$ cat config.mk
export PLATFORM = asap7
export DESIGN_NAME = memory_bus_arbiter
export DESIGN_NICKNAME = d
export VERILOG_FILES = /design/src/rtl/mem_bus_pkg.sv /design/src/rtl/rr_select.sv /design/src/rtl/memory_bus_arbiter.sv
export SDC_FILE = /design/constraint.sdc
export NUM_CORES = 1
export LEC_CHECK = 0
export ABC_AREA = 0
export BUFFER_PORTS_ARGS = -buffer_cell BUFx2_ASAP7_75t_R
export CORE_AREA = 2 2 15.2 15.4
export CORNER = WC
export DETAILED_ROUTE_END_ITERATION = 8
export DIE_AREA = 0 0 17.2 17.4
export PLACE_DENSITY = 0.86
export SLEW_MARGIN = 20
export SYNTH_ARGS = -nofsm -noshare
export SYNTH_HDL_FRONTEND = slang
export SYNTH_HIERARCHICAL = 1
export SYNTH_MINIMUM_KEEP_SIZE = 0
export SYNTH_SLANG_ARGS = --single-unit
$ cat constraint.sdc
# times in ps, capacitances in fF
create_clock -name clk -period 810 [get_ports clk]
set_input_delay 202.5 -clock clk [delete_from_list [all_inputs] [get_ports clk]]
set_output_delay 202.5 -clock clk [all_outputs]
set_load 5 [all_outputs]
$ cat src/rtl/mem_bus_pkg.sv
// Shared types for the memory bus arbiter: FSM state encoding and the
// 2-bit transfer size codes used on both the master and memory sides.
package mem_bus_pkg;

   typedef enum logic [1:0] {
      IDLE,
      ACCESS,
      RESP
   } state_e;

   localparam logic [1:0] SZ_NONE = 2'b00;
   localparam logic [1:0] SZ_BYTE = 2'b01;
   localparam logic [1:0] SZ_HALF = 2'b10;
   localparam logic [1:0] SZ_WORD = 2'b11;

   // A transfer carrying both codes is a write; the read code is dropped.
   function automatic logic [1:0] eff_read(input logic [1:0] rd, input logic [1:0] wr);
      return (wr != SZ_NONE) ? SZ_NONE : rd;
   endfunction

endpackage

$ cat src/rtl/rr_select.sv
// Combinational round-robin picker: the first eligible requester found
// searching upward from last_grant+1 (modulo N) wins; output is one-hot.
module rr_select #(
   parameter int unsigned N  = 2,
   parameter int unsigned IW = 1
) (
   input  logic [N-1:0]  req,
   input  logic [N-1:0]  mask,
   input  logic [IW-1:0] last_grant,
   output logic [N-1:0]  gnt
);

   logic [N-1:0] elig;
   logic         found;

   assign elig = req & mask;

   always_comb begin
      gnt   = '0;
      found = 1'b0;
      for (int unsigned k = 1; k <= N; k++) begin
         for (int unsigned j = 0; j < N; j++) begin
            if (!found && elig[j] && (j == (32'(last_grant) + k) % N)) begin
               gnt[j] = 1'b1;
               found  = 1'b1;
            end
         end
      end
   end

endmodule

$ cat src/rtl/memory_bus_arbiter.sv
// Multi-master memory bus arbiter: round-robin grant with optional bus lock,
// single outstanding memory access, ack/err completion and access timeout.
module memory_bus_arbiter
   import mem_bus_pkg::*;
#(
   parameter int unsigned N_MASTERS = 2,
   parameter int unsigned ADDR_W    = 32,
   parameter int unsigned DATA_W    = 32,
   parameter int unsigned TIMEOUT   = 255
) (
   input  logic                          clk,
   input  logic                          rst,
   input  logic [N_MASTERS-1:0]          m_req,
   input  logic [N_MASTERS-1:0]          m_lock,
   input  logic [2*N_MASTERS-1:0]        m_mem_read,
   input  logic [2*N_MASTERS-1:0]        m_mem_write,
   input  logic [ADDR_W*N_MASTERS-1:0]   m_address,
   input  logic [DATA_W*N_MASTERS-1:0]   m_word_in,
   output logic [N_MASTERS-1:0]          grant,
   output logic [N_MASTERS-1:0]          m_ack,
   output logic [N_MASTERS-1:0]          m_err,
   output logic [DATA_W-1:0]             m_word_out,
   output logic [1:0]                    mem_read,
   output logic [1:0]                    mem_write,
   output logic [ADDR_W-1:0]             address,
   output logic [DATA_W-1:0]             word_in,
   input  logic [DATA_W-1:0]             mem_word_out,
   input  logic                          mem_ready
);

   localparam int unsigned IW = (N_MASTERS > 1) ? $clog2(N_MASTERS) : 1;
   localparam int unsigned CW = 16;

   state_e                state_q, state_d;
   logic [N_MASTERS-1:0]  grant_q, grant_d;
   logic [N_MASTERS-1:0]  ack_q, ack_d;
   logic [N_MASTERS-1:0]  err_q, err_d;
   logic [N_MASTERS-1:0]  lock_mask_q, lock_mask_d;
   logic                  lock_q, lock_d;
   logic [IW-1:0]         last_grant_q, last_grant_d;
   logic [1:0]            mem_read_q, mem_read_d;
   logic [1:0]            mem_write_q, mem_write_d;
   logic [ADDR_W-1:0]     address_q, address_d;
   logic [DATA_W-1:0]     word_in_q, word_in_d;
   logic [DATA_W-1:0]     rdata_q, rdata_d;
   logic [CW-1:0]         cnt_q, cnt_d;

   logic [N_MASTERS-1:0]  mask;
   logic [N_MASTERS-1:0]  win;
   logic [IW-1:0]         owner_idx;
   logic [1:0]            win_rd, win_wr;
   logic [ADDR_W-1:0]     win_addr;
   logic [DATA_W-1:0]     win_data;

   // While locked only the lock owner may win arbitration.
   assign mask = lock_q ? lock_mask_q : '1;

   rr_select #(
      .N  (N_MASTERS),
      .IW (IW)
   ) u_rr_select (
      .req        (m_req),
      .mask       (mask),
      .last_grant (last_grant_q),
      .gnt        (win)
   );

   always_comb begin
      win_rd   = SZ_NONE;
      win_wr   = SZ_NONE;
      win_addr = '0;
      win_data = '0;
      for (int unsigned i = 0; i < N_MASTERS; i++) begin
         if (win[i]) begin
            win_rd   = m_mem_read[2*i +: 2];
            win_wr   = m_mem_write[2*i +: 2];
            win_addr = m_address[ADDR_W*i +: ADDR_W];
            win_data = m_word_in[DATA_W*i +: DATA_W];
         end
      end
   end

   always_comb begin
      owner_idx = '0;
      for (int unsigned i = 0; i < N_MASTERS; i++) begin
         if (grant_q[i]) owner_idx = IW'(i);
      end
   end

   always_comb begin
      state_d      = state_q;
      grant_d      = grant_q;
      ack_d        = '0;
      err_d        = '0;
      lock_d       = lock_q;
      lock_mask_d  = lock_mask_q;
      last_grant_d = last_grant_q;
      mem_read_d   = mem_read_q;
      mem_write_d  = mem_write_q;
      address_d    = address_q;
      word_in_d    = word_in_q;
      rdata_d      = rdata_q;
      cnt_d        = cnt_q;
      unique case (state_q)
         IDLE: begin
            if (|win) begin
               state_d     = ACCESS;
               grant_d     = win;
               mem_read_d  = eff_read(win_rd, win_wr);
               mem_write_d = win_wr;
               address_d   = win_addr;
               word_in_d   = win_data;
               cnt_d       = '0;
            end
         end
         ACCESS: begin
            // mem_ready takes priority over a timeout landing on the same edge.
            if (mem_ready) begin
               state_d = RESP;
               ack_d   = grant_q;
               if (mem_read_q != SZ_NONE) rdata_d = mem_word_out;
            end else if (cnt_q == CW'(TIMEOUT - 1)) begin
               state_d = RESP;
               err_d   = grant_q;
            end else begin
               cnt_d = cnt_q + 1'b1;
            end
         end
         RESP: begin
            state_d      = IDLE;
            grant_d      = '0;
            mem_read_d   = SZ_NONE;
            mem_write_d  = SZ_NONE;
            last_grant_d = owner_idx;
            if ((|(m_lock & grant_q)) && !(|err_q)) begin
               lock_d      = 1'b1;
               lock_mask_d = grant_q;
            end else begin
               lock_d      = 1'b0;
               lock_mask_d = '0;
            end
         end
         default: state_d = IDLE;
      endcase
   end

   always_ff @(posedge clk) begin
      if (rst) begin
         state_q      <= IDLE;
         grant_q      <= '0;
         ack_q        <= '0;
         err_q        <= '0;
         lock_q       <= 1'b0;
         lock_mask_q  <= '0;
         last_grant_q <= IW'(N_MASTERS - 1);
         mem_read_q   <= SZ_NONE;
         mem_write_q  <= SZ_NONE;
         address_q    <= '0;
         word_in_q    <= '0;
         rdata_q      <= '0;
         cnt_q        <= '0;
      end else begin
         state_q      <= state_d;
         grant_q      <= grant_d;
         ack_q        <= ack_d;
         err_q        <= err_d;
         lock_q       <= lock_d;
         lock_mask_q  <= lock_mask_d;
         last_grant_q <= last_grant_d;
         mem_read_q   <= mem_read_d;
         mem_write_q  <= mem_write_d;
         address_q    <= address_d;
         word_in_q    <= word_in_d;
         rdata_q      <= rdata_d;
         cnt_q        <= cnt_d;
      end
   end

   assign grant      = grant_q;
   assign m_ack      = ack_q;
   assign m_err      = err_q;
   assign m_word_out = rdata_q;
   assign mem_read   = mem_read_q;
   assign mem_write  = mem_write_q;
   assign address    = address_q;
   assign word_in    = word_in_q;

endmodule
# [After elaboration in Yosys (flattened, before gate mapping)]
# Index checks and enable logic that the tools add are counted.
[totals] ff_bits=128 elab_cells=90 in_bits=175
[op_classes] eq_ne=7 add_sub_neg=3 n_bitwise=5 n_reduce_logical=29 mux=33
[ops] operator="$mux W32" n=4
[ops] operator="$logic_not A32 Y1" n=2
[ops] operator="$mux W16" n=3
[ops] operator="$pmux W16 S2" n=1
[ops] operator="$mux W2" n=13
[ops] operator="$add A16 B1 Y16 const B" n=1
[ops] operator="$eq A16 B8 Y1 const B" n=1
[ops] operator="$pmux W2 S2" n=4
[ops] operator="$logic_and A1 B1 Y1" n=8
[ops] operator="$mux W1" n=8
[ops] operator="$reduce_bool A2 Y1" n=4
[ops] operator="$ne A2 B2 Y1 const B" n=3
[ops] operator="$reduce_and A2 Y1" n=3
[ops] operator="$reduce_or A2 Y1" n=3
[ops] operator="$and A2 B2 Y2" n=2
[ops] operator="$logic_not A1 Y1" n=4
[ops] operator="$reduce_and A4 Y1" n=1
[ops] operator="$reduce_or A4 Y1" n=1
[ops] operator="$ne A3 B3 Y1 const B" n=1
[ops] operator="$not A1 Y1" n=3
[ops] operator="$reduce_and A3 Y1" n=1
[ops] operator="$reduce_or A3 Y1" n=1
[ops] operator="$add A1 B1 Y1 const B" n=2
[ops] operator="$eq A2 B1 Y1 const B" n=1
[ops] operator="2 further kinds" n=2

# [Longest topological paths before layout]
# Gate-level depths: netlist of run 1.
[logic_depth] word_depth=21 depth_mapped=12 ltp_nobuf=9

# [Hierarchy]
# The synthesis of run 1 kept the hierarchy.
[by_module_without_submodules] module="memory_bus_arbiter" cells_each=745 instances=1 area_each_um2=92.598 seq_area_each_um2=37.325
[by_module_without_submodules] module="rr_select" cells_each=5 instances=1 area_each_um2=0.525 seq_area_each_um2=0.000

# [Worst setup path after synthesis of run 1]
# OpenSTA, ideal clock, no wires.
[synth_path] kind="in2reg" startpoint="input port m_req[0]" endpoint="register address_q[0], in the netlist address[0]" setup_time_ps=27.6 required_time_ps=782.4 path_stages=10 path_buffers=4 arrival_ps=556.7 path_slack_ps=225.7 cell_sequence="AND3x1 -> NOR2x1 -> BUFx2 -> INVx1 -> AND2x2 -> BUFx2 -> BUFx2 -> AO221x1 -> OA211x2 -> BUFx2"
[synth_between] elab_chain_cells=17 elab_cells_between_ends=21
[synth_lines] item="from (decl)" line="memory_bus_arbiter.sv:13" text="input logic [N_MASTERS-1:0] m_req,"
[synth_lines] item="$and A2 B2 Y2 (*)" line="rr_select.sv:16" text="assign elig = req & mask;"
[synth_lines] item="$logic_and A1 B1 Y1" line="rr_select.sv:23" text="if (!found && elig[j] && (j == (32'(last_grant) + k) % N)) begin"
[synth_lines] item="$mux W1" line="rr_select.sv:23"
[synth_lines] item="$logic_not A1 Y1" line="rr_select.sv:23"
[synth_lines] item="$logic_and A1 B1 Y1 (2 in series)" line="rr_select.sv:23"
[synth_lines] item="$mux W1" line="rr_select.sv:23"
[synth_lines] item="$logic_not A1 Y1" line="rr_select.sv:23"
[synth_lines] item="$logic_and A1 B1 Y1 (2 in series)" line="rr_select.sv:23"
[synth_lines] item="$mux W1" line="rr_select.sv:23"
[synth_lines] item="$logic_not A1 Y1" line="rr_select.sv:23"
[synth_lines] item="$logic_and A1 B1 Y1 (2 in series)" line="rr_select.sv:23"
[synth_lines] item="$mux W1 (*)" line="rr_select.sv:23"
[synth_lines] item="named net win[1]" line="memory_bus_arbiter.sv:49" text="logic [N_MASTERS-1:0] win;"
[synth_lines] item="$reduce_or A2 Y1" line="memory_bus_arbiter.sv:106" text="if (|win) begin"
[synth_lines] item="$reduce_and A2 Y1 (no line)"
[synth_lines] item="to (signal assigned)" line="memory_bus_arbiter.sv:172" text="address_q <= address_d;"
[synth_lines] item="to (decl)" line="memory_bus_arbiter.sv:43" text="logic [ADDR_W-1:0] address_q, address_d;"
# The timed path passes the listed nets; every way through them passes the cells marked *.
# A chain may end at the register's enable or synchronous reset.

# [Worst setup path after layout of run 1]
[layout_path] startpoint="register lock_q" endpoint="register word_in_q[0], in the netlist word_in[0]"
[layout_between] elab_chain_cells=18 elab_cells_between_ends=22
[layout_lines] item="from (decl)" line="memory_bus_arbiter.sv:39" text="logic lock_q, lock_d;"
[layout_lines] item="from (signal assigned)" line="memory_bus_arbiter.sv:167" text="lock_q <= lock_d;"
[layout_lines] item="$mux W2 (*)" line="memory_bus_arbiter.sv:56" text="assign mask = lock_q ? lock_mask_q : '1;"
[layout_lines] item="named net mask[0]" line="memory_bus_arbiter.sv:48" text="logic [N_MASTERS-1:0] mask;"
[layout_lines] item="$and A2 B2 Y2 (*)" line="rr_select.sv:16"
[layout_lines] item="$logic_and A1 B1 Y1" line="rr_select.sv:23"
[layout_lines] item="$mux W1" line="rr_select.sv:23"
[layout_lines] item="$logic_not A1 Y1" line="rr_select.sv:23"
[layout_lines] item="$logic_and A1 B1 Y1 (2 in series)" line="rr_select.sv:23"
[layout_lines] item="$mux W1" line="rr_select.sv:23"
[layout_lines] item="$logic_not A1 Y1" line="rr_select.sv:23"
[layout_lines] item="$logic_and A1 B1 Y1 (2 in series)" line="rr_select.sv:23"
[layout_lines] item="$mux W1" line="rr_select.sv:23"
[layout_lines] item="$logic_not A1 Y1" line="rr_select.sv:23"
[layout_lines] item="$logic_and A1 B1 Y1 (2 in series)" line="rr_select.sv:23"
[layout_lines] item="$mux W1 (*)" line="rr_select.sv:23"
[layout_lines] item="named net win[1]" line="memory_bus_arbiter.sv:49"
[layout_lines] item="$reduce_or A2 Y1" line="memory_bus_arbiter.sv:106"
[layout_lines] item="$reduce_and A2 Y1 (no line)"
[layout_lines] item="to (signal assigned)" line="memory_bus_arbiter.sv:173" text="word_in_q <= word_in_d;"
[layout_lines] item="to (decl)" line="memory_bus_arbiter.sv:44" text="logic [DATA_W-1:0] word_in_q, word_in_d;"
# Marks and branches as above.

==> results.md, run 1 <==
* Routed M2 length at 844 um
* Primary flip-flop cell chosen by synthesis mapping: DFFHQNx1
* Capture point of the critical path: word_in[0]
* Number of failing hold endpoints at the final stage at 0
* Largest net degree at the start of global routing at 73
* Worst Min Path Start: cnt_q[15]
* Achievable frequency at 1722 MHz
* Peak VDD IR at 0.001517 V
* Height of the die at 17.40 um
* Startpoint class of the critical path: register
* Number of DRC markers after the initial detailed-route iteration at 286
* Proportion of netlist area held by the largest area contributor at 0.4008
* Syn Inst Count at 750
* Count of antenna-violating nets left after detailed routing at 0
* Synth Register Bits at 128
* # rows at 49
* Wire per inst at 2.437 um
* Register clock-pin slew on the reported worst setup and hold paths at 22 ps
* Root buffer cell: BUFx4
* Ranking of synthesized cells by area: DFFHQNx1, OA211x2, BUFx2
* Number of max-slew violations in the final report at 0
* Fillcell total at 853
* Port Buf Inserts at 280
* CTS H-tree lvls at 4
* Logic depth of the worst register-to-register path at 9
* R2R Path End: word_in[0]
* TritonCTS clock tree: built
* Detailed-route wire length at 2.466 mm
* Overflow after GRT at 0
* Final worst path period share at 0.7169
* I/O pin count at 281
* Reg2reg setup slack at 229 ps
* Number of distinct library cell variants in the gate-level netlist after synthesis at 30
* Number of gates resized after cts at 0
* Startpoint of the worst setup timing path: lock_q
* Count of nets after finishing at 1077
* GR Util M3 at 0.1616
* Number of buffers inserted during clock tree synthesis at 17
* Remaining routing DRC violations at 0
* Post-synth ARST share at 0
* Class of the tightest hold or removal check: register to register
* Final Skew at 8.362 ps
* Number of maximum-capacitance constraint violations at 0
* Per-cell via count in the routed design at 7.357
* Antenna Cells at 0
* Slew at the pin closest to its max-slew limit at 241.3 ps
* Growth of design area from synthesis to finish at 20.90%
* Finish-stage setup viols at 0
* Setup repair after global routing missed its margin: false
* # clock sinks at 128
* Critical path type: register to register
* Router iterations before antenna repair at 4
* Number of buffers on the longest clock path at 2
* GRT Resource Usage Total at 0.09507
* Area inside the core boundary at 173.6 sq um
* Global-route wire length before repair at 3.646 mm
* Data arrival time at the worst-slack endpoint at 679 ps
* Number of global-route vias before repair at 6572
* Overall die area at 299.3 sq um
* Summed instance area of the synthesized netlist at 93.12 sq um
* M3 routed wirelength at 1.012 mm
* Normalized max-slew margin at 0.2460
* Average instance area after synthesis at 0.1242 sq um
* Total non-filler cell area in the finished layout at 112.6 sq um
* Routing usage on M4 at 0.04503
* Total Neg Setup Slack at 0 ps
* Data required, critical path at 908 ps
* Total leakage power at 1449 nW
* Placed standard-cell area at 105.8 sq um
* Proportion of layout cells with a drive suffix above 1 at 0.4945
* Outcome: finished clean
* M4 Routed Length at 340 um
* Seq/Total Area, Yosys at 0.4008
* Type of element capturing the critical path: register
* Min Tclk post-route at 580.7 ps
* Post-route worst hold slack at 87.36 ps
* Highest fanout seen on the critical path at 72
* R2r startpoint: lock_q
* Minimum setup slack after placement at 137.9 ps
* Routability cong. at 0.5606
* Global-route layer with the greatest usage: M2
* Vias at 7445
* Cell taking the most area after synthesis: DFFHQNx1
* Highest-count cells in the layout ignoring fill and taps: BUFx2, DFFHQNx1, INVx1
* Horizontal die dimension at 17.20 um
* GR Layer Usage M2 at 0.2056
* Most frequent standard cell in the layout excluding fill and tap cells: BUFx2
* Cts-stage hold buffer count at 0
* Starting Density at 0.5364
* Detailed-placement wirelength estimate at 1.901 mm
* Yosys synthesis warning count at 33
* Cell area power density at 4404 nW/um^2
* Net Count, Synth at 925
* Clock latency of the later-clocked register in the worst-skew pair at 122 ps
* Worst Setup Slack, final at 229.3 ps
* Number of setup buffers added after CTS at 0
stage by stage:
step	std cells	util	power, mW
2_1_floorplan	750	-	0.2853
3_3_place_gp	981	0.6096	0.3043
3_5_place_dp	981	0.6096	0.3054
4_1_cts	1012	0.6485	0.4975
5_1_grt	1012	0.6485	0.5075
6_report	1012	0.6485	0.4959
cell usage after synthesis, types with 6 or more instances:
master      n
AO221x1    64
AO21x1     15
DFFHQNx1  128
OR3x1      16
INVx1     124
NAND2x1    41
AOI22x1     6
NOR2x1     12
AND2x2     13
AND3x1     10
OR4x1      14
OAI21x1     9
BUFx2     151
OA21x2      8
OA211x2   100
sequential cells by signal, summed over array words and instances (netlist names):
signal and flops:
lock_mask_q 2, lock_q 1, m_ack 2, m_err 2, cnt_q 16, mem_read 2, grant 2, last_grant_q 1
word_in 32, address 32, m_word_out 32, mem_write 2, state_q 2
logic make-up after synthesis:
group,share of synthesized area
simple gates,0.1325
xor+xnor,0.001722
buf+inv,0.1821
flops,0.4008
compound gates,0.2829
final cells by class:
class / count / area [sq um] / area share
inverter: 124 / 5.453 / 0.04843
tap: 98 / 2.858 / 0.02538
clock inverter: 5 / 0.4811 / 0.004273
timing repair buffer: 288 / 21.35 / 0.1896
sequential: 128 / 37.32 / 0.3315
multi-input combinational: 343 / 38.84 / 0.3450
clock buffer: 26 / 6.284 / 0.05581
per-layer routing:
metal	share of wire	vias up
M1	-	2828
M2	0.34	3728
M3	0.41	692
M4	0.14	197
M5	0.11	0
M6	0	0
M7	0	-
power by group:
group	total [mW]	internal [mW]	switching (mW)
registers	0.178	0.172	0.00541
clock network	0.196	0.133	0.0624
logic	0.123	0.0522	0.0696
worst min-delay path by stage:
stage	to	slack [ps]	depth (start not counted)
final	cnt_q[15]	87	1
after global routing	cnt_q[15]	91	1
after CTS	cnt_q[15]	88	1
after detailed placement	cnt_q[15]	88	1
after global placement	cnt_q[15]	88	1
after floorplan	cnt_q[15]	81	1
critical path, cell delays in order (launching register included):
cell and delay [ps]:
DFFHQNx1 74, INVx1 25, NAND2x1 27, AND3x1 42
NOR2x1 23, BUFx6f 60, OAI21x1 83, BUFx5 95
AO221x1 52, OA211x2 41
No activity file was read; power rests on OpenSTA's default activity.
==> run 2: changes to the inputs <==
--- a/config.mk
+++ b/config.mk
@@ -7,11 +7,11 @@
 export LEC_CHECK = 0
 export ABC_AREA = 0
 export BUFFER_PORTS_ARGS = -buffer_cell BUFx2_ASAP7_75t_R
-export CORE_AREA = 2 2 15.2 15.4
+export CORE_AREA = 2 2 15.7 15.9
 export CORNER = WC
 export DETAILED_ROUTE_END_ITERATION = 8
-export DIE_AREA = 0 0 17.2 17.4
-export PLACE_DENSITY = 0.86
+export DIE_AREA = 0 0 17.7 17.9
+export PLACE_DENSITY = 0.81
 export SLEW_MARGIN = 20
 export SYNTH_ARGS = -nofsm -noshare
 export SYNTH_HDL_FRONTEND = slang
==> constraint.sdc (replaced) <==
# times in ps, capacitances in fF
create_clock -name clk -period 540 [get_ports clk]
set_input_delay 135 -clock clk [delete_from_list [all_inputs] [get_ports clk]]
set_output_delay 135 -clock clk [all_outputs]
set_load 5 [all_outputs]
==> run 2 against run 1 <==
Sequential power is 49% higher. Combinational power is 52% higher. Clock skew is 4.0 ps higher. Clock power is 35% higher. Utilization is 3.0 points lower. Register-to-register slack worse by 170 ps. Design area is 0.89% higher. Critical endpoint is now cnt_q[4].
==> results.md, run 2 (synthesized netlist as in run 1, its figures left out) <==
* Number of global-route vias before repair at 6866 (+4.5%)
* Clock latency of the later-clocked register in the worst-skew pair at 126 ps (+4 ps)
* Tot Pwr at 0.7178 mW (+45%)
* Router iterations before antenna repair at 4 (unchanged)
* Global-route wire length before repair at 3.745 mm (+2.7%)
* Fillcell total at 959 (+12%)
* CTS H-tree lvls at 4 (unchanged)
* Wire per inst at 2.424 um (-0.51%)
* Type of element capturing the critical path: register
* Post-layout instance count excluding filler cells at 1030 (+1.8%)
* Cell area power density at 6319 nW/um^2 (+43%)
* Footprint of the multi-input gates at 38.84 sq um (unchanged)
* Startpoint class of the critical path: register
* Horizontal die dimension at 17.70 um (+2.9%)
* Slew at the pin closest to its max-slew limit at 128.9 ps (-112.4 ps)
* Per-cell via count in the routed design at 7.300 (-0.77%)
* Detailed-route wire length at 2.497 mm (+1.3%)
* # clock sinks at 128 (unchanged)
* Normalized max-slew margin at 0.5972 (+0.3511)
* Starting Density at 0.5069 (-0.02950)
* # rows at 50 (+2.0%)
* Count of antenna-violating nets left after detailed routing at 0 (unchanged)
* Detailed-placement wirelength estimate at 1.926 mm (+1.3%)
* Remaining routing DRC violations at 0 (unchanged)
* Proportion of layout cells with a drive suffix above 1 at 0.5032 (+0.008696)
* Number of setup buffers added after CTS at 0 (unchanged)
* Number of max-slew violations in the final report at 0 (unchanged)
* Data required, critical path at 639 ps (-270 ps)
* Number of buffers inserted during clock tree synthesis at 17 (unchanged)
* Area inside the core boundary at 183.7 sq um (+5.8%)
* TritonCTS clock tree: built
* Overall die area at 316.8 sq um (+5.9%)
* Number of DRC markers after the initial detailed-route iteration at 283 (-1.0%)
* Count of nets after finishing at 1092 (+1.4%)
* Outcome: finished clean
* Register clock-pin slew on the reported worst setup and hold paths at 22 ps (about the same)
* Peak VDD IR at 0.002319 V (+53%)
* Antenna Cells at 0 (unchanged)
* Largest net degree at the start of global routing at 58 (-21%)
* Finish-stage setup viols at 0 (unchanged)
* Data arrival time at the worst-slack endpoint at 581 ps (-98 ps)
* Number of gates resized after cts at 0 (unchanged)
* Final Skew at 12.40 ps (+4.038 ps)
* Root buffer cell: BUFx4
* Total leakage power at 1461 nW (+0.82%)
* Overflow after GRT at 0 (unchanged)
* Port Buf Inserts at 280 (unchanged)
* Growth of design area from synthesis to finish at 21.98%
* Highest fanout seen on the critical path at 15 (-79%)
* Routability cong. at 0.5579 (-0.48%)
* Critical path type: register to register
* Cts-stage hold buffer count at 0 (unchanged)
* Most frequent standard cell in the layout excluding fill and tap cells: BUFx2
* Total Neg Setup Slack at 0 ps (unchanged)
* Number of placed instances with taps included at 998 (+1.7%)
* Highest-count cells in the layout ignoring fill and taps: BUFx2, DFFHQNx1, INVx1
* Placed standard-cell area at 107.3 sq um (+1.4%)
* Number of failing hold endpoints at the final stage at 0 (unchanged)
* Sequential standard cell area at 37.32 sq um (unchanged)
* Total non-filler cell area in the finished layout at 113.6 sq um (+0.89%)
* Setup repair after global routing missed its margin: false
* Number of maximum-capacitance constraint violations at 0 (unchanged)
* Number of buffers on the longest clock path at 2 (unchanged)
* GRT Resource Usage Total at 0.09207 (-0.003001)
* Min Tclk post-route at 482.6 ps (-98.05 ps)
* Vias at 7519 (+0.99%)
* Final worst path period share at 0.8937 (+0.1768)
* Achievable frequency at 2072 MHz (+20%)
* Height of the die at 17.90 um (+2.9%)
* Class of the tightest hold or removal check: primary input to register
* I/O pin count at 281 (unchanged)
run 2: worst paths after layout:
check / startpoint / endpoint / slack (ps) / cells past startpoint
hold / removal: mem_ready / m_ack[1] / 45 / 2
hold reg to reg: grant[0] / m_err[0] / 85 / 1
setup reg to reg: cnt_q[6] / cnt_q[4] / 57 / 6
setup / recovery: cnt_q[6] / cnt_q[4] / 57 / 6
run 2: power by group:
part	internal, mW	leakage, nW	switching, mW
Sequential	0.258	341	0.00770
Clock	0.171	124	0.0940
Combinational	0.0806	996	0.105
Total	0.510	1460	0.207
run 2: through the flow:
step / hold slack (ps) / setup WS (ps) / util
6_report: 45.48 / 57.40 / 0.6183
3_3_place_gp: 87.20 / 41.09 / 0.5842
3_5_place_dp: 87.47 / 35.43 / 0.5842
2_1_floorplan: 80.91 / 23.22 / -
4_1_cts: 45.05 / 65.82 / 0.6183
5_1_grt: 38.80 / 47.98 / 0.6183
run 2: critical path: stages (launching register included):
cell      delay [ps]
DFFHQNx1         104
OR4x1             84
OR5x1             93
OAI21x1           46
BUFx6f            52
OA211x2           45
OA21x2            32
run 2: per-layer routing:
| metal | vias to the layer above | GRT usage | wire [um] |
|---|---|---|---|
| M4 | 211 | 0.05248 | 342 |
| M3 | 638 | 0.1553 | 1000 |
| M1 | 2859 | - | - |
| M7 | - | 0 | 0 |
| M5 | 8 | 0.06195 | 287 |
| M2 | 3797 | 0.1894 | 866 |
| M6 | 6 | 0 | 0 |
run 2: area by class of cell:
cell class	instances	share of cell area
multi-input combinational	343	0.3419
clock buffer	24	0.04736
inverter	124	0.04800
tap	100	0.02567
clock inverter	8	0.007830
timing repair buffer	303	0.2006
sequential	128	0.3286
==> run 3: changes to the inputs <==
--- a/config.mk
+++ b/config.mk
@@ -7,11 +7,10 @@
 export LEC_CHECK = 0
 export ABC_AREA = 0
 export BUFFER_PORTS_ARGS = -buffer_cell BUFx2_ASAP7_75t_R
-export CORE_AREA = 2 2 15.7 15.9
+export CORE_AREA = 2 2 18.2 18.4
 export CORNER = WC
 export DETAILED_ROUTE_END_ITERATION = 8
-export DIE_AREA = 0 0 17.7 17.9
-export PLACE_DENSITY = 0.81
+export DIE_AREA = 0 0 20.2 20.4
 export SLEW_MARGIN = 20
 export SYNTH_ARGS = -nofsm -noshare
 export SYNTH_HDL_FRONTEND = slang
==> run 3 against run 2 <==
Design area increased by 1.0%. Worst hold slack got worse by 1.7 ps. Setup slack improved by 11 ps. Wire length increased by 6.5%. Clock power about the same. Sequential share of layout area decreased by 0.33 points. Utilization decreased by 18 points. Power increased by 0.14%. Largest cell class unchanged.
==> results.md, run 3 (synthesized netlist as in run 1, its figures left out) <==
* Reg2reg setup slack at 82 ps (+24 ps)
* Remaining routing DRC violations at 0 (unchanged)
* Number of max-slew violations in the final report at 0 (unchanged)
* Growth of design area from synthesis to finish at 23.22%
* Port Buf Inserts at 280 (unchanged)
* Starting Density at 0.3560 (-0.1509)
* Number of global-route vias before repair at 6600 (-3.9%)
* Detailed-route wire length at 2.659 mm (+6.5%)
* Number of maximum-capacitance constraint violations at 0 (unchanged)
* R2R Path End: cnt_q[14]
* Number of cells on the worst hold path at 2 (unchanged)
* Final Skew at 8.933 ps (-3.466 ps)
* Cell area power density at 6264 nW/um^2 (-0.87%)
* Post-layout instance count excluding filler cells at 1050 (+1.9%)
* # clock sinks at 128 (unchanged)
* Total leakage power at 1462 nW (about the same)
* Normalized max-slew margin at 0.5379 (-0.05923)
* Share of total power in combinational logic at 0.262 (+0.002)
* Height of the die at 20.40 um (+14%)
* Switching component of the power at 0.2213 mW (+7.1%)
* Data required, critical path at 405 ps (-234 ps)
* Fillcell total at 1373 (+43%)
* Class of the tightest hold or removal check: primary input to register
* Number of failing hold endpoints at the final stage at 0 (unchanged)
* Global-route wire length before repair at 3.823 mm (+2.1%)
* Detailed-placement wirelength estimate at 2.014 mm (+4.6%)
* Placed standard-cell area at 107.9 sq um (+0.56%)
* Part of the power in the clock network at 0.370 (about the same)
* Cell at the slowest stage of the critical path: DFFHQNx1
* Overflow after GRT at 0 (unchanged)
* Ordered cell list for the critical path: INVx1 > BUFx2
* Largest net degree at the start of global routing at 58 (unchanged)
* Clock latency of the later-clocked register in the worst-skew pair at 125 ps (about the same)
* Overall die area at 412.1 sq um (+30%)
* Most frequent standard cell in the layout excluding fill and tap cells: BUFx2
* Finish-stage setup viols at 0 (unchanged)
* Vias at 7450 (-0.92%)
* I/O pin count at 281 (unchanged)
* GRT Resource Usage Total at 0.07398 (-0.01809)
* Area inside the core boundary at 261.6 sq um (+42%)
* R2r startpoint: cnt_q[0]
* Endpoint, Worst Hold: m_ack[1]
* Number of setup buffers added after CTS at 0 (unchanged)
* Slew at the pin closest to its max-slew limit at 147.9 ps (+18.95 ps)
* Critical path type: register to primary output
* Switching Share at 0.3079 (+0.01995)
* Routability cong. at 0.5313 (-4.8%)
* Highest-count cells in the layout ignoring fill and taps: BUFx2, DFFHQNx1, INVx1
* Achievable frequency at 2122 MHz (+2.4%)
* CTS H-tree lvls at 4 (unchanged)
* Register clock-pin slew on the reported worst setup and hold paths at 25 ps (+2 ps)
* Longest individual stage delay on the worst path at 103 ps (about the same)
* Peak VDD IR at 0.002452 V (+5.8%)
* Per-cell via count in the routed design at 7.095 (-2.8%)
* Total Neg Setup Slack at 0 ps (unchanged)
* Number of buffers inserted during clock tree synthesis at 17 (unchanged)
* Startpoint class of the critical path: register
* Antenna Cells at 0 (unchanged)
* Number of gates resized after cts at 0 (unchanged)
* Worst Min Path Start: mem_ready
* Proportion of layout cells with a drive suffix above 1 at 0.5032 (unchanged)
* Root buffer cell: BUFx4
* Setup repair after global routing missed its margin: false
* Final worst path period share at 0.8729 (-0.02082)
* Total non-filler cell area in the finished layout at 114.7 sq um (+1.0%)
* Cts-stage hold buffer count at 0 (unchanged)
* # rows at 60 (+20%)
* Data arrival time at the worst-slack endpoint at 336 ps (-245 ps)
* Horizontal die dimension at 20.20 um (+14%)
* Logic depth of the worst register-to-register path at 4 (-2)
* Count of nets after finishing at 1092 (unchanged)
* Min Tclk post-route at 471.4 ps (-11.24 ps)
* Register share of total power at 0.369 (about the same)
* Wire per inst at 2.532 um (+4.5%)
* Type of element capturing the critical path: primary output
* Highest fanout seen on the critical path at 4 (-11)
* TritonCTS clock tree: built
* Outcome: finished clean
* Number of placed instances with taps included at 1018 (+2.0%)
* Number of DRC markers after the initial detailed-route iteration at 201 (-29%)
* Router iterations before antenna repair at 5 (+1)
* Pint at 0.4960 mW (-2.7%)
* Number of buffers on the longest clock path at 2 (unchanged)
* Count of antenna-violating nets left after detailed routing at 0 (unchanged)
-- run 3: worst max path at each step --
stage | from | end | slack, ps | depth (start not counted)
after floorplan | m_req[0] | address[0] | 23 | 10
after detailed placement | m_req[0] | mem_read[1] | 51 | 9
after CTS | grant[1] | grant[1] | 63 | 2
after global placement | m_req[0] | mem_read[1] | 54 | 9
after global routing | grant[1] | grant[1] | 49 | 2
final | grant[1] | grant[1] | 69 | 2
-- run 3: power groups by stage --
stage          combinational [mW]  clock [mW]  sequential [mW]
2_1_floorplan               0.156           0            0.272
3_3_place_gp                0.189           0            0.273
3_5_place_dp                0.189           0            0.273
4_1_cts                     0.190       0.270            0.265
5_1_grt                     0.197       0.278            0.266
6_report                    0.188       0.266            0.265
-- run 3: layer usage --
layer  global-route usage  vias to the layer above  wire (um)
M7                      0                        -          0
M6                      0                        0          0
M5                0.04939                        2        306
M4                0.04048                      191        307
M3                 0.1250                      509       1063
M2                 0.1544                     3889        982
M1                      -                     2859          -
-- run 3: metrics by stage --
step / hold slack, ps / power, mW / setup WS, ps / util
3_3_place_gp: 85.58 / 0.4621 / 53.67 / 0.4126
3_5_place_dp: 86.48 / 0.4620 / 50.52 / 0.4126
5_1_grt: 38.00 / 0.7407 / 49.08 / 0.4387
6_report: 43.73 / 0.7188 / 68.64 / 0.4387
2_1_floorplan: 80.91 / 0.4274 / 23.22 / -
4_1_cts: 41.30 / 0.7255 / 62.59 / 0.4387
-- run 3: cell type report --
type                            count  area (sq um)  area share
Timing Repair Buffer              303         22.80      0.1987
Clock inverter                     12         2.143     0.01868
Clock buffer                       20         4.680     0.04079
Multi-Input combinational cell    343         38.84      0.3385
Inverter                          124         5.453     0.04752
Tap cell                          120         3.499     0.03050
Sequential cell                   128         37.32      0.3253
-- run 3: critical path: cells and delay by family, from the launching register on --
family / cells / cell delay, ps
buffers and inverters: 2 / 108
flip-flops: 1 / 103
